`config.mk`:
```
export PLATFORM = ihp-sg13g2
export DESIGN_NAME = seq_gen
export DESIGN_NICKNAME = d
export VERILOG_FILES = /design/src/rtl/seq_gen.sv
export SDC_FILE = /design/constraint.sdc
export NUM_CORES = 1
export LEC_CHECK = 0
export BUFFER_PORTS_ARGS = -buffer_cell sg13g2_buf_2
export CORE_ASPECT_RATIO = 0.8
export CORE_MARGIN = 22
export CORE_UTILIZATION = 30
export DETAILED_ROUTE_END_ITERATION = 6
export RECOVER_POWER = 50
export SLEW_MARGIN = 20
export SYNTH_ARGS = -nofsm -noshare
export SYNTH_HDL_FRONTEND = slang
export SYNTH_SLANG_ARGS = --single-unit
```
`constraint.sdc`:
```
create_clock -name sysclk -period 1.5 [get_ports sysclk]
set_input_delay 0.075 -clock sysclk [delete_from_list [all_inputs] [get_ports sysclk]]
set_output_delay 0.075 -clock sysclk [all_outputs]
set_load 0.03 [all_outputs]
```
`src/rtl/seq_gen.sv`:
```
`default_nettype none
// ---------------------------------------------------------------------------
// seq_gen : serial test-sequence generator, MSB-first, DIV clocks per bit
// Rev 1.0 : initial release
// ---------------------------------------------------------------------------
module seq_gen #(
   parameter int PAT_W = 16,
   parameter int LEN_W = 5,
   parameter int DIV   = 4
) (
   input  logic             sysclk,
   input  logic             rst,
   input  logic             start,
   input  logic             stop,
   input  logic             loop,
   input  logic [PAT_W-1:0] pattern,
   input  logic [LEN_W-1:0] len,
   output logic             data_out,
   output logic             bit_stb,
   output logic             busy,
   output logic             frame_done,
   output logic [7:0]       frame_cnt
);

   localparam int IDX_W = $clog2(PAT_W);
   localparam int CNT_W = (DIV > 1) ? $clog2(DIV) : 1;
   localparam logic [CNT_W-1:0] CNT_LAST = CNT_W'(DIV - 1);
   localparam logic [LEN_W:0]   LEN_MAX  = (LEN_W+1)'(PAT_W);

   localparam logic [0:0] S_IDLE = 1'b0;
   localparam logic [0:0] S_SEND = 1'b1;

   logic [0:0]       state;
   logic [PAT_W-1:0] shadow;
   logic [IDX_W-1:0] first_idx;
   logic [IDX_W-1:0] idx;
   logic [CNT_W-1:0] div_cnt;

   logic             len_ok;
   logic [IDX_W-1:0] len_idx;
   logic             bit_last;
   logic             frame_end;

   assign len_ok    = (len != '0) && ({1'b0, len} <= LEN_MAX);
   assign len_idx   = IDX_W'(len - 1'b1);
   assign bit_last  = (div_cnt == CNT_LAST);
   assign frame_end = bit_last && (idx == '0);
   assign busy      = (state == S_SEND);

   // Each branch loads data_out with the bit that will be on the line next
   // cycle, so the serial output comes straight from a flop.
   always_ff @(posedge sysclk or posedge rst) begin
      if (rst) begin
         state      <= S_IDLE;
         shadow     <= '0;
         first_idx  <= '0;
         idx        <= '0;
         div_cnt    <= '0;
         data_out   <= 1'b0;
         bit_stb    <= 1'b0;
         frame_done <= 1'b0;
         frame_cnt  <= '0;
      end else begin
         frame_done <= 1'b0;
         case (state)
            S_IDLE: begin
               if (start && !stop && len_ok) begin
                  state     <= S_SEND;
                  shadow    <= pattern;
                  first_idx <= len_idx;
                  idx       <= len_idx;
                  div_cnt   <= '0;
                  data_out  <= pattern[len_idx];
                  bit_stb   <= 1'b1;
               end else begin
                  data_out <= 1'b0;
                  bit_stb  <= 1'b0;
               end
            end
            S_SEND: begin
               if (frame_end) begin
                  frame_done <= 1'b1;
                  frame_cnt  <= frame_cnt + 1'b1;
                  if (loop && !stop) begin
                     idx      <= first_idx;
                     div_cnt  <= '0;
                     data_out <= shadow[first_idx];
                     bit_stb  <= 1'b1;
                  end else begin
                     state    <= S_IDLE;
                     data_out <= 1'b0;
                     bit_stb  <= 1'b0;
                  end
               end else if (stop) begin
                  state    <= S_IDLE;
                  data_out <= 1'b0;
                  bit_stb  <= 1'b0;
               end else if (bit_last) begin
                  idx      <= idx - 1'b1;
                  div_cnt  <= '0;
                  data_out <= shadow[idx - 1'b1];
                  bit_stb  <= 1'b1;
               end else begin
                  div_cnt <= div_cnt + 1'b1;
                  bit_stb <= 1'b0;
               end
            end
            default: begin
               state    <= S_IDLE;
               data_out <= 1'b0;
               bit_stb  <= 1'b0;
            end
         endcase
      end
   end

endmodule
`default_nettype wire

```
==> results of run 1 <==
through the flow:
| step | cell area [µm²] | setup WS (ns) | util |
|---|---|---|---|
| after floorplan | 3939 | 0.1085 | - |
| after global placement | 4320 | 0.2754 | 0.3443 |
| after detailed placement | 4320 | 0.2138 | 0.3443 |
| after CTS | 4462 | 0.2407 | 0.3556 |
| after global routing | 4447 | 0.1550 | 0.3544 |
| final | 4447 | 0.2388 | 0.3544 |
worst max-delay path by stage:
stage	slack (ns)	startpoint	endpoint	cells after the start
after floorplan	0.11	busy$_DFF_PP0_	frame_cnt[7]$_DFFE_PP0P_	7
after global placement	0.28	idx[1]$_DFFE_PP0P_	frame_cnt[7]$_DFFE_PP0P_	6
after detailed placement	0.21	len[2]	idx[0]$_DFFE_PP0P_	7
after CTS	0.24	idx[1]$_DFFE_PP0P_	frame_cnt[7]$_DFFE_PP0P_	6
after global routing	0.15	idx[0]$_DFFE_PP0P_	data_out$_DFFE_PP0P_	8
final	0.24	idx[1]$_DFFE_PP0P_	frame_cnt[7]$_DFFE_PP0P_	6
registers in the layout (all words and copies together) (netlist names):
name,cells
frame_done,1
idx,4
div_cnt,2
frame_cnt,8
first_idx,4
shadow,16
bit_stb,1
data_out,1
busy,1
cell families after synthesis:
kind of cell	after synthesis	share of synthesized area
multiplexers	31	0.1686
flip-flops	38	0.4726
AO/OA/AOI/OAI	37	0.09303
buffers and inverters	21	0.04330
XOR/XNOR	11	0.04054
AND/OR/NAND/NOR	78	0.1819
layout by cell type, fill, tap and decap left out, drive strengths merged, types with 8 or more instances in the layout:
cell type | netlist | routed
o21ai | 21 | 21
inv | 10 | 12
nor2 | 12 | 12
nor3 | 10 | 10
nand3 | 9 | 9
dfrbpq | 38 | 38
mux2 | 26 | 26
a21oi | 8 | 8
buf | 11 | 68
nand2b | 9 | 9
nand2 | 14 | 14
per-layer routing:
layer / vias to the layer above / part of all wire
Metal5: - / 0
Metal4: 0 / 0.017
Metal3: 29 / 0.50
Metal2: 800 / 0.49
Metal1: 921 / -
final cells by class:
cell class | instances | share of cell area
multi-input combinational | 157 | 0.4288
sequential | 38 | 0.4186
timing repair buffer | 59 | 0.1085
clock buffer | 9 | 0.02938
inverter | 10 | 0.01224
clock inverter | 2 | 0.002448
worst reg2reg max path, stage delays in order, from the launching register on:
cell and delay (ns):
dfrbpq_1 0.23, or3_1 0.26, nor4_2 0.13, and4_1 0.21, and2_2 0.13, nand3_1 0.09, xnor2_1 0.10
power by group through the flow:
| stage | combinational (µW) | clock, µW | sequential [µW] |
|---|---|---|---|
| floorplan | 469 | 0 | 1740 |
| global placement | 591 | 0 | 1780 |
| detailed placement | 596 | 0 | 1780 |
| CTS | 599 | 464 | 1760 |
| global route | 657 | 498 | 1780 |
| finish | 601 | 450 | 1760 |
==> flow_metrics.py, run 1 <==
metrics = {
    "status": {
        "status": "finished clean",
    },
    "cells_and_area": {
        "seq_area_um2": 1862,
        "n_antenna_cell": 0,
        "drive_gt1_frac": 0.1673,
        "fillers": 817,
        "multi_input_area_um2": 1907,
        "fin_cells": 275,
        "area_delta_synth_final_pct": 12.90,
        "finalNetCount": 301,
    },
    "min_path": {
        "hold_path_end": "shadow[9]$_DFFE_PP0P_",
        "worstHoldStart": "pattern[9]",
        "hold_path_class": "in -> reg",
        "min_path_cells": 2,
    },
    "routing": {
        "drc": 0,
        "avgRoutedWirePerCell_um": 29.13,
        "viasPerCell": 6.364,
        "ant_nets": 0,
        "totalWireLength_mm": 8.012,
        "metal2_length_mm": 3.902,
        "initialDrtViolationCount": 118,
        "dr_wl_metal3_mm": 3.972,
        "vias": 1750,
        "wl_metal4_um": 137,
        "first_pass_iters": 4,
    },
    "global_route": {
        "track_usage": 0.04484,
        "metal2_usage": 0.09800,
        "use_metal4": 0,
        "grt_pass1_vias": 1867,
        "top_usage_layer": "Metal2",
        "grt_max_degree": 9,
        "grt_overflow": 0,
        "use_metal3": 0.08255,
        "grt_antenna_before_repair": 0,
        "grt_pass1_wl_mm": 12.41,
    },
    "clock_tree": {
        "clkTransAtPathRegs_ns": 0.04,
        "clock_sinks": 38,
        "cts_tree": "built",
        "numCtsBuffers": 9,
        "cts_buffer_depth": 2,
        "cts_setup_buffers": 0,
        "htreeDepth": 3,
        "clk_latency_ns": 0.22,
        "clockRootBuffer": "buf_4",
        "cts_resized": 0,
        "ctsHoldBuffers": 0,
    },
    "critical_path": {
        "cp.arrival_ns": 1.37,
        "crit_family": "simple AND/OR/NAND/NOR gates",
        "path_class": "reg -> reg",
        "reg2reg_slack_ns": 0.24,
        "cpMaxStageDelayCell": "or3_1",
        "crit_buf_inv": 0,
        "worstReg2RegEnd": "frame_cnt[7]$_DFFE_PP0P_",
        "worstReg2RegStart": "idx[1]$_DFFE_PP0P_",
        "critPathRequiredTime_ns": 1.61,
        "cp_slowest_stage_delay_ns": 0.26,
        "startpoint_type": "flip-flop",
        "reg2reg_depth": 6,
        "cp_cell_sequence": "or3_1 -> nor4_2 -> and4_1 -> and2_2 -> nand3_1 -> xnor2_1",
        "worst-path-max-fanout": 7,
        "end_kind": "flip-flop",
    },
    "pwr": {
        "power_frac_comb": 0.213,
        "total_leakage_power_uw": 0.5252,
        "vdd_ir_drop_max_mv": 3.346,
        "internal_power_uw": 2168,
        "powerDensity_nw_per_um2": 632.9,
        "total_power_uw": 2815,
        "power_frac_clock": 0.160,
        "p_seq_frac": 0.627,
        "p_sw_frac": 0.2297,
        "p_sw_uw": 646.5,
    },
    "synthesis": {
        "yosys_register_bits": 38,
        "yosysMostFrequentCell": "dfrbpq_1",
        "syn-num-nets": 242,
        "netlist_instances": 216,
        "seq_area_frac_synth": 0.4726,
        "yosysUniqueCellTypes": 32,
        "syn_avg_cell_area_um2": 18.24,
        "syn-cell-area_um2": 3939,
        "ys.warnings.count": 1,
        "synth.top_cells.by_count": "dfrbpq_1, mux2_1, o21ai_1",
        "synth_largest_area_cell": "dfrbpq_1",
        "dominantRegCellSynth": "dfrbpq_1",
        "synth.area.top_cells": "dfrbpq_1, mux2_1, mux4_1",
        "synth_top_area_frac": 0.4726,
    },
    "placement": {
        "dp_hpwl_mm": 6.507,
        "gp_congestion": 0.4958,
        "dp.cells": 264,
        "io_buffers": 37,
    },
    "die": {
        "placeableCoreArea_um2": 12550,
        "die_h_um": 146.5,
        "start_util": 0.3139,
        "rows": 26,
        "die_area_um2": 25210,
        "taps": 0,
        "die_w_um": 172.1,
        "boundaryPins": 38,
    },
    "timing": {
        "setup_viol": 0,
        "tightest_slew_ns": 0.2333,
        "fmax_mhz": 792.9,
        "finalHoldViolations": 0,
        "skew_ns": 0.004964,
        "period_needed_ns": 1.261,
        "drv_fanout": 0,
        "period_share": 0.8408,
        "rsz0062_at_grt": "false",
        "timing.hold.ws_ns": 0.04765,
        "final_max_slew_viol_count": 0,
        "slew_headroom": 0.9070,
        "finalSetupTns_ns": 0,
    },
    "flow_run": {
        "drv_cap": 0,
    },
}
No activity file was read; power rests on OpenSTA's default activity.
==> inputs of run 2 (changes only) <==
- clock period: 1.5 -> 1.1 ns (I/O delays scaled with it)
==> run 2 against run 1 <==
Effect of this change:
- the run now ends with negative setup slack unresolved
- core utilization up 2.9 points
- flip-flop and latch count stayed put
- sequential power rose by 35%
- first-iteration DRC count decreased by 30%
- final area increased by 8.1%
- via count is 3.4% higher
- global-route usage rose by 0.091 points
- clock-buffer cell count increased by 5
- non-clock buffer count up 28
- register-to-register slack lost 0.32 ns
- die area unchanged
- critical path type unchanged
==> flow_metrics.py, run 2 (synthesis results as in run 1) <==
metrics = {
    "status": {
        "status": "complete, but fails checks",
        "violations": "negative setup slack",
    },
    "critical_path": {
        "cp.arrival_ns": 1.29,
        "worst-path-max-fanout": 4,
        "cp_common_cell": "a22oi_1",
        "cp_slowest_stage_delay_ns": 0.20,
        "crit_family": "compound AO/OA/AOI/OAI gates",
        "startpoint_type": "flip-flop",
        "cpMaxStageDelayCell": "dfrbpq_2",
        "critPathRequiredTime_ns": 1.21,
        "crit_buf_inv": 1,
        "end_kind": "flip-flop",
        "cp_cell_sequence": "buf_8 -> mux2_1 -> a221oi_1 -> nor4_2 -> a22oi_1 -> a22oi_1 -> or3_1",
        "path_class": "reg -> reg",
    },
    "cells_and_area": {
        "largestRegisters": "shadow x16, frame_cnt x8",
        "final_cell_mix": "buf_1, buf_2, dfrbpq_1",
        "fillers": 808,
        "drive_gt1_frac": 0.2240,
        "finalNetCount": 329,
        "utilization": 0.3830,
        "final_common_cell": "buf_1",
        "largest_reg_flops": 16,
        "largest-register": "shadow",
        "area_delta_synth_final_pct": 22.02,
        "multi_input_area_um2": 1940,
        "n_antenna_cell": 0,
        "seq_area_um2": 1865,
    },
    "pwr": {
        "powerDensity_nw_per_um2": 845.1,
        "total_leakage_power_uw": 0.5055,
        "total_power_uw": 4062,
        "vdd_ir_drop_max_mv": 4.629,
    },
    "placement": {
        "dp_hpwl_mm": 6.783,
        "dp_slack_ns": -0.05133,
        "gp_congestion": 0.4973,
        "io_buffers": 37,
    },
    "flow_run": {
        "drv_cap": 0,
    },
    "routing": {
        "viasPerCell": 5.877,
        "avgRoutedWirePerCell_um": 26.48,
        "initialDrtViolationCount": 83,
        "ant_nets": 0,
        "totalWireLength_mm": 8.157,
        "drc": 0,
        "first_pass_iters": 4,
        "vias": 1810,
    },
    "die": {
        "rows": 26,
        "die_w_um": 172.1,
        "start_util": 0.3139,
        "die_h_um": 146.5,
        "taps": 0,
        "placeableCoreArea_um2": 12550,
        "die_area_um2": 25210,
        "boundaryPins": 38,
    },
    "timing": {
        "tightest_slew_ns": 0.2424,
        "finalSetupTns_ns": -0.07962,
        "timing.hold.ws_ns": 0.02057,
        "skew_ns": 0.005060,
        "finalHoldViolations": 0,
        "period_share": 1.071,
        "setup_viol": 2,
        "drv_fanout": 0,
        "fin_ws_ns": -0.07760,
        "rsz0062_at_grt": "true",
        "fmax_mhz": 849.2,
        "final_max_slew_viol_count": 0,
        "period_needed_ns": 1.178,
        "slew_headroom": 0.9033,
    },
    "clock_tree": {
        "clockRootBuffer": "buf_4",
        "numCtsBuffers": 9,
        "clk_latency_ns": 0.23,
        "htreeDepth": 3,
        "cts_tree": "built",
        "clock_sinks": 38,
        "cts_buffer_depth": 2,
        "clkTransAtPathRegs_ns": 0.05,
    },
    "global_route": {
        "grt_pass1_vias": 1958,
        "grt_antenna_before_repair": 0,
        "grt_overflow": 0,
        "grt_pass1_wl_mm": 12.55,
        "grt_max_degree": 9,
        "track_usage": 0.04575,
    },
    "min_path": {
        "hold_path_class": "in -> reg",
    },
}
[run 2: what timing repair did]
action | 4_1_cts | 5_1_grt
setup buffers | 0 | 2
pin swaps | 3 | 5
gates resized for setup | 2 | 9
hold buffers | 0 | 1
endpoints found under the setup margin | 3 | 21
endpoints found under the hold margin | 0 | 1
[run 2: worst reg2reg max path, stage delays in order (launching register included)]
cell,delay (ns)
dfrbpq_2,0.20
buf_8,0.08
mux2_1,0.16
a221oi_1,0.20
nor4_2,0.07
a22oi_1,0.10
a22oi_1,0.10
or3_1,0.16
[run 2: worst paths after layout]
check	slack, ns	end	cells past startpoint	start
max	-0.08	data_out$_DFFE_PP0P_	7	idx[1]$_DFFE_PP0P_
min	0.02	shadow[10]$_DFFE_PP0P_	2	pattern[10]
max reg2reg	-0.08	data_out$_DFFE_PP0P_	7	idx[1]$_DFFE_PP0P_
min reg2reg	0.28	frame_cnt[7]$_DFFE_PP0P_	1	frame_cnt[7]$_DFFE_PP0P_
max in group asynchronous	0.42	shadow[12]$_DFFE_PP0P_	4	rst
min in group asynchronous	0.14	idx[1]$_DFFE_PP0P_	2	rst
[run 2: layer usage]
metal	part of all wire	wire, µm	global-route usage	vias up
Metal5	0	0	0	-
Metal4	0.014	118	0	0
Metal3	0.49	3963	0.08241	24
Metal2	0.50	4075	0.1023	806
Metal1	-	-	-	980
[run 2: cell type report]
cell class,count,area share
multi-input cells,157,0.4035
flip-flops and latches,38,0.3881
repair buffers,87,0.1597
clock buffers,14,0.03473
inverters,10,0.01170
clock inverters,2,0.002265
[run 2: stage by stage]
stage | cell area [µm²] | std cells
detailed placement | 4552 | 289
finish | 4806 | 308
floorplan | 3966 | 216
global placement | 4552 | 289
global route | 4806 | 308
CTS | 4745 | 305
[run 2: power breakdown]
group / internal (µW) / switching (µW)
registers: 2220 / 166
clock network: 356 / 323
logic: 559 / 441
total: 3130 / 929
==> inputs of run 3 (changes only) <==
--- a/config.mk
+++ b/config.mk
@@ -16,2 +16,3 @@
 export SYNTH_HDL_FRONTEND = slang
 export SYNTH_SLANG_ARGS = --single-unit
+export TNS_END_PERCENT = 5
==> constraint.sdc (replaced) <==
create_clock -name sysclk -period 1.1 [get_ports sysclk]
set_input_delay 0.22 -clock sysclk [delete_from_list [all_inputs] [get_ports sysclk]]
set_output_delay 0.22 -clock sysclk [all_outputs]
set_load 0.03 [all_outputs]
==> run 3 against run 2 <==
Effect of this change:
- flip-flop and latch count stayed put
- final cell count is 0.97% higher
- critical path type unchanged
- clock power is 11% lower
- the run still ends with negative setup slack unresolved
- first-iteration DRC count is 19% lower
- critical path depth stayed put
- final area is 0.79% higher
- hold slack better by 0.18 ns
- maximum frequency is 4.8% higher
==> flow_metrics.py, run 3 (synthesis results as in run 1) <==
metrics = {
    "timing": {
        "fin_ws_ns": -0.02342,
        "drv_fanout": 0,
        "fmax_mhz": 890.1,
        "slew_headroom": 0.9093,
        "rsz0062_at_grt": "true",
        "period_share": 1.021,
        "period_needed_ns": 1.123,
        "finalHoldViolations": 0,
        "tightest_slew_ns": 0.2275,
        "setup_viol": 2,
        "final_max_slew_viol_count": 0,
        "skew_ns": 0.007005,
        "timing.hold.ws_ns": 0.1971,
    },
    "routing": {
        "dr_wl_metal3_mm": 4.077,
        "metal2_length_mm": 3.938,
        "first_pass_iters": 4,
        "initialDrtViolationCount": 67,
        "vias": 1837,
        "drc": 0,
        "viasPerCell": 5.907,
        "avgRoutedWirePerCell_um": 26.53,
        "wl_metal4_um": 235,
        "ant_nets": 0,
        "totalWireLength_mm": 8.251,
    },
    "pwr": {
        "total_leakage_power_uw": 0.5043,
        "p_sw_frac": 0.2283,
        "power_frac_clock": 0.152,
        "powerDensity_nw_per_um2": 825.2,
        "vdd_ir_drop_max_mv": 7.515,
        "power_frac_comb": 0.255,
        "p_seq_frac": 0.593,
        "total_power_uw": 3998,
        "internal_power_uw": 3084,
        "p_sw_uw": 912.7,
    },
    "global_route": {
        "grt_antenna_before_repair": 0,
        "grt_pass1_vias": 1987,
        "grt_overflow": 0,
        "grt_pass1_wl_mm": 12.81,
        "grt_max_degree": 9,
        "track_usage": 0.04651,
    },
    "critical_path": {
        "cp_cell_sequence": "buf_8 -> mux2_1 -> a221oi_1 -> nor4_2 -> a22oi_1 -> a22oi_1 -> or3_1",
        "cp_slowest_stage_delay_ns": 0.19,
        "cp_common_cell": "a22oi_1",
        "startpoint_type": "flip-flop",
        "reg2reg_depth": 7,
        "cp.arrival_ns": 1.23,
        "path_class": "reg -> reg",
        "crit_family": "compound AO/OA/AOI/OAI gates",
        "worstReg2RegEnd": "data_out$_DFFE_PP0P_",
        "worst-path-max-fanout": 5,
        "reg2reg_slack_ns": -0.02,
        "crit_buf_inv": 1,
        "worstReg2RegStart": "idx[1]$_DFFE_PP0P_",
        "critPathRequiredTime_ns": 1.20,
        "cpMaxStageDelayCell": "dfrbpq_2",
        "end_kind": "flip-flop",
    },
    "cells_and_area": {
        "final_common_cell": "buf_1",
        "largestRegisters": "shadow x16, frame_cnt x8",
        "final_cell_mix": "buf_1, buf_2, dfrbpq_1",
        "n_antenna_cell": 0,
        "drive_gt1_frac": 0.2347,
        "largest-register": "shadow",
        "finalNetCount": 337,
        "area_delta_synth_final_pct": 22.98,
        "largest_reg_flops": 16,
    },
    "clock_tree": {
        "cts_buffer_depth": 2,
        "clockRootBuffer": "buf_4",
        "clk_latency_ns": 0.22,
        "clkTransAtPathRegs_ns": 0.04,
        "cts_tree": "built",
        "htreeDepth": 3,
        "numCtsBuffers": 9,
        "clock_sinks": 38,
        "ctsHoldBuffers": 0,
    },
    "placement": {
        "io_buffers": 37,
        "gp_congestion": 0.4967,
        "dp_hpwl_mm": 6.816,
    },
    "status": {
        "status": "complete, but fails checks",
        "violations": "negative setup slack",
    },
    "die": {
        "die_w_um": 172.1,
        "taps": 0,
        "boundaryPins": 38,
        "start_util": 0.3139,
        "rows": 26,
        "die_area_um2": 25210,
        "die_h_um": 146.5,
        "placeableCoreArea_um2": 12550,
    },
    "min_path": {
        "worstHoldStart": "pattern[12]",
        "hold_path_end": "shadow[12]$_DFFE_PP0P_",
        "hold_path_class": "in -> reg",
        "min_path_cells": 2,
    },
    "flow_run": {
        "drv_cap": 0,
    },
}
[run 3: changes by cell type in the layout (fill, tap and decap cells not counted)]
cell	previous run	this run
buf_1	45	46
buf_4	9	13
buf_8	3	2
dlygate4sd3_1	1	0
inv_1	11	12
inv_2	1	0
nor2_1	12	11
nor2_2	0	1
nor4_1	1	0
nor4_2	3	4
[run 3: area by class of cell]
cell class | instances | area (µm²)
multi-input cells | 157 | 1954
fillers | 792 | 7704
inverters | 10 | 54.43
repair buffers | 95 | 829.2
clock inverters | 2 | 10.89
flip-flops and latches | 38 | 1865
clock buffers | 9 | 130.6
[run 3: through the flow]
step	setup slack [ns]	std cells	util	setup TNS [ns]	area, µm²
after floorplan	-0.2868	216	-	-4.816	3939
after global placement	-0.2390	300	0.3728	-3.848	4678
after detailed placement	-0.2501	300	0.3728	-4.298	4678
after CTS	-0.03785	311	0.3878	-0.05340	4866
after global routing	-0.07890	311	0.3861	-0.1984	4844
final	-0.02342	311	0.3861	-0.03684	4844
[run 3: how the worst max path moves through the flow]
stage	startpoint	to	slack, ns	cells past startpoint
detailed placement	len[2]	idx[0]$_DFFE_PP0P_	-0.25	7
CTS	busy$_DFF_PP0_	data_out$_DFFE_PP0P_	-0.04	7
global route	idx[1]$_DFFE_PP0P_	data_out$_DFFE_PP0P_	-0.08	7
floorplan	idx[2]$_DFFE_PP0P_	frame_cnt[7]$_DFFE_PP0P_	-0.29	8
finish	idx[1]$_DFFE_PP0P_	data_out$_DFFE_PP0P_	-0.02	7
global placement	len[0]	data_out$_DFFE_PP0P_	-0.24	9
[run 3: repair_timing]
item | CTS | global route
setup buffers | 0 | 0
pin swaps | 7 | 3
setup endpoints to repair | 6 | 7
gates resized for setup | 8 | 7
[run 3: power by group through the flow]
stage / logic [µW] / clock network, µW / registers (µW)
2_1_floorplan: 640 / 0 / 2370
3_3_place_gp: 958 / 0 / 2390
3_5_place_dp: 975 / 0 / 2390
4_1_cts: 1010 / 630 / 2380
5_1_grt: 1100 / 684 / 2400
6_report: 1020 / 606 / 2370
[run 3: per-layer routing]
metal	GRT usage	vias to the layer above	part of all wire
Metal5	0	-	0
Metal1	-	988	-
Metal4	0	0	0.028
Metal3	0.08551	36	0.49
Metal2	0.1018	813	0.48
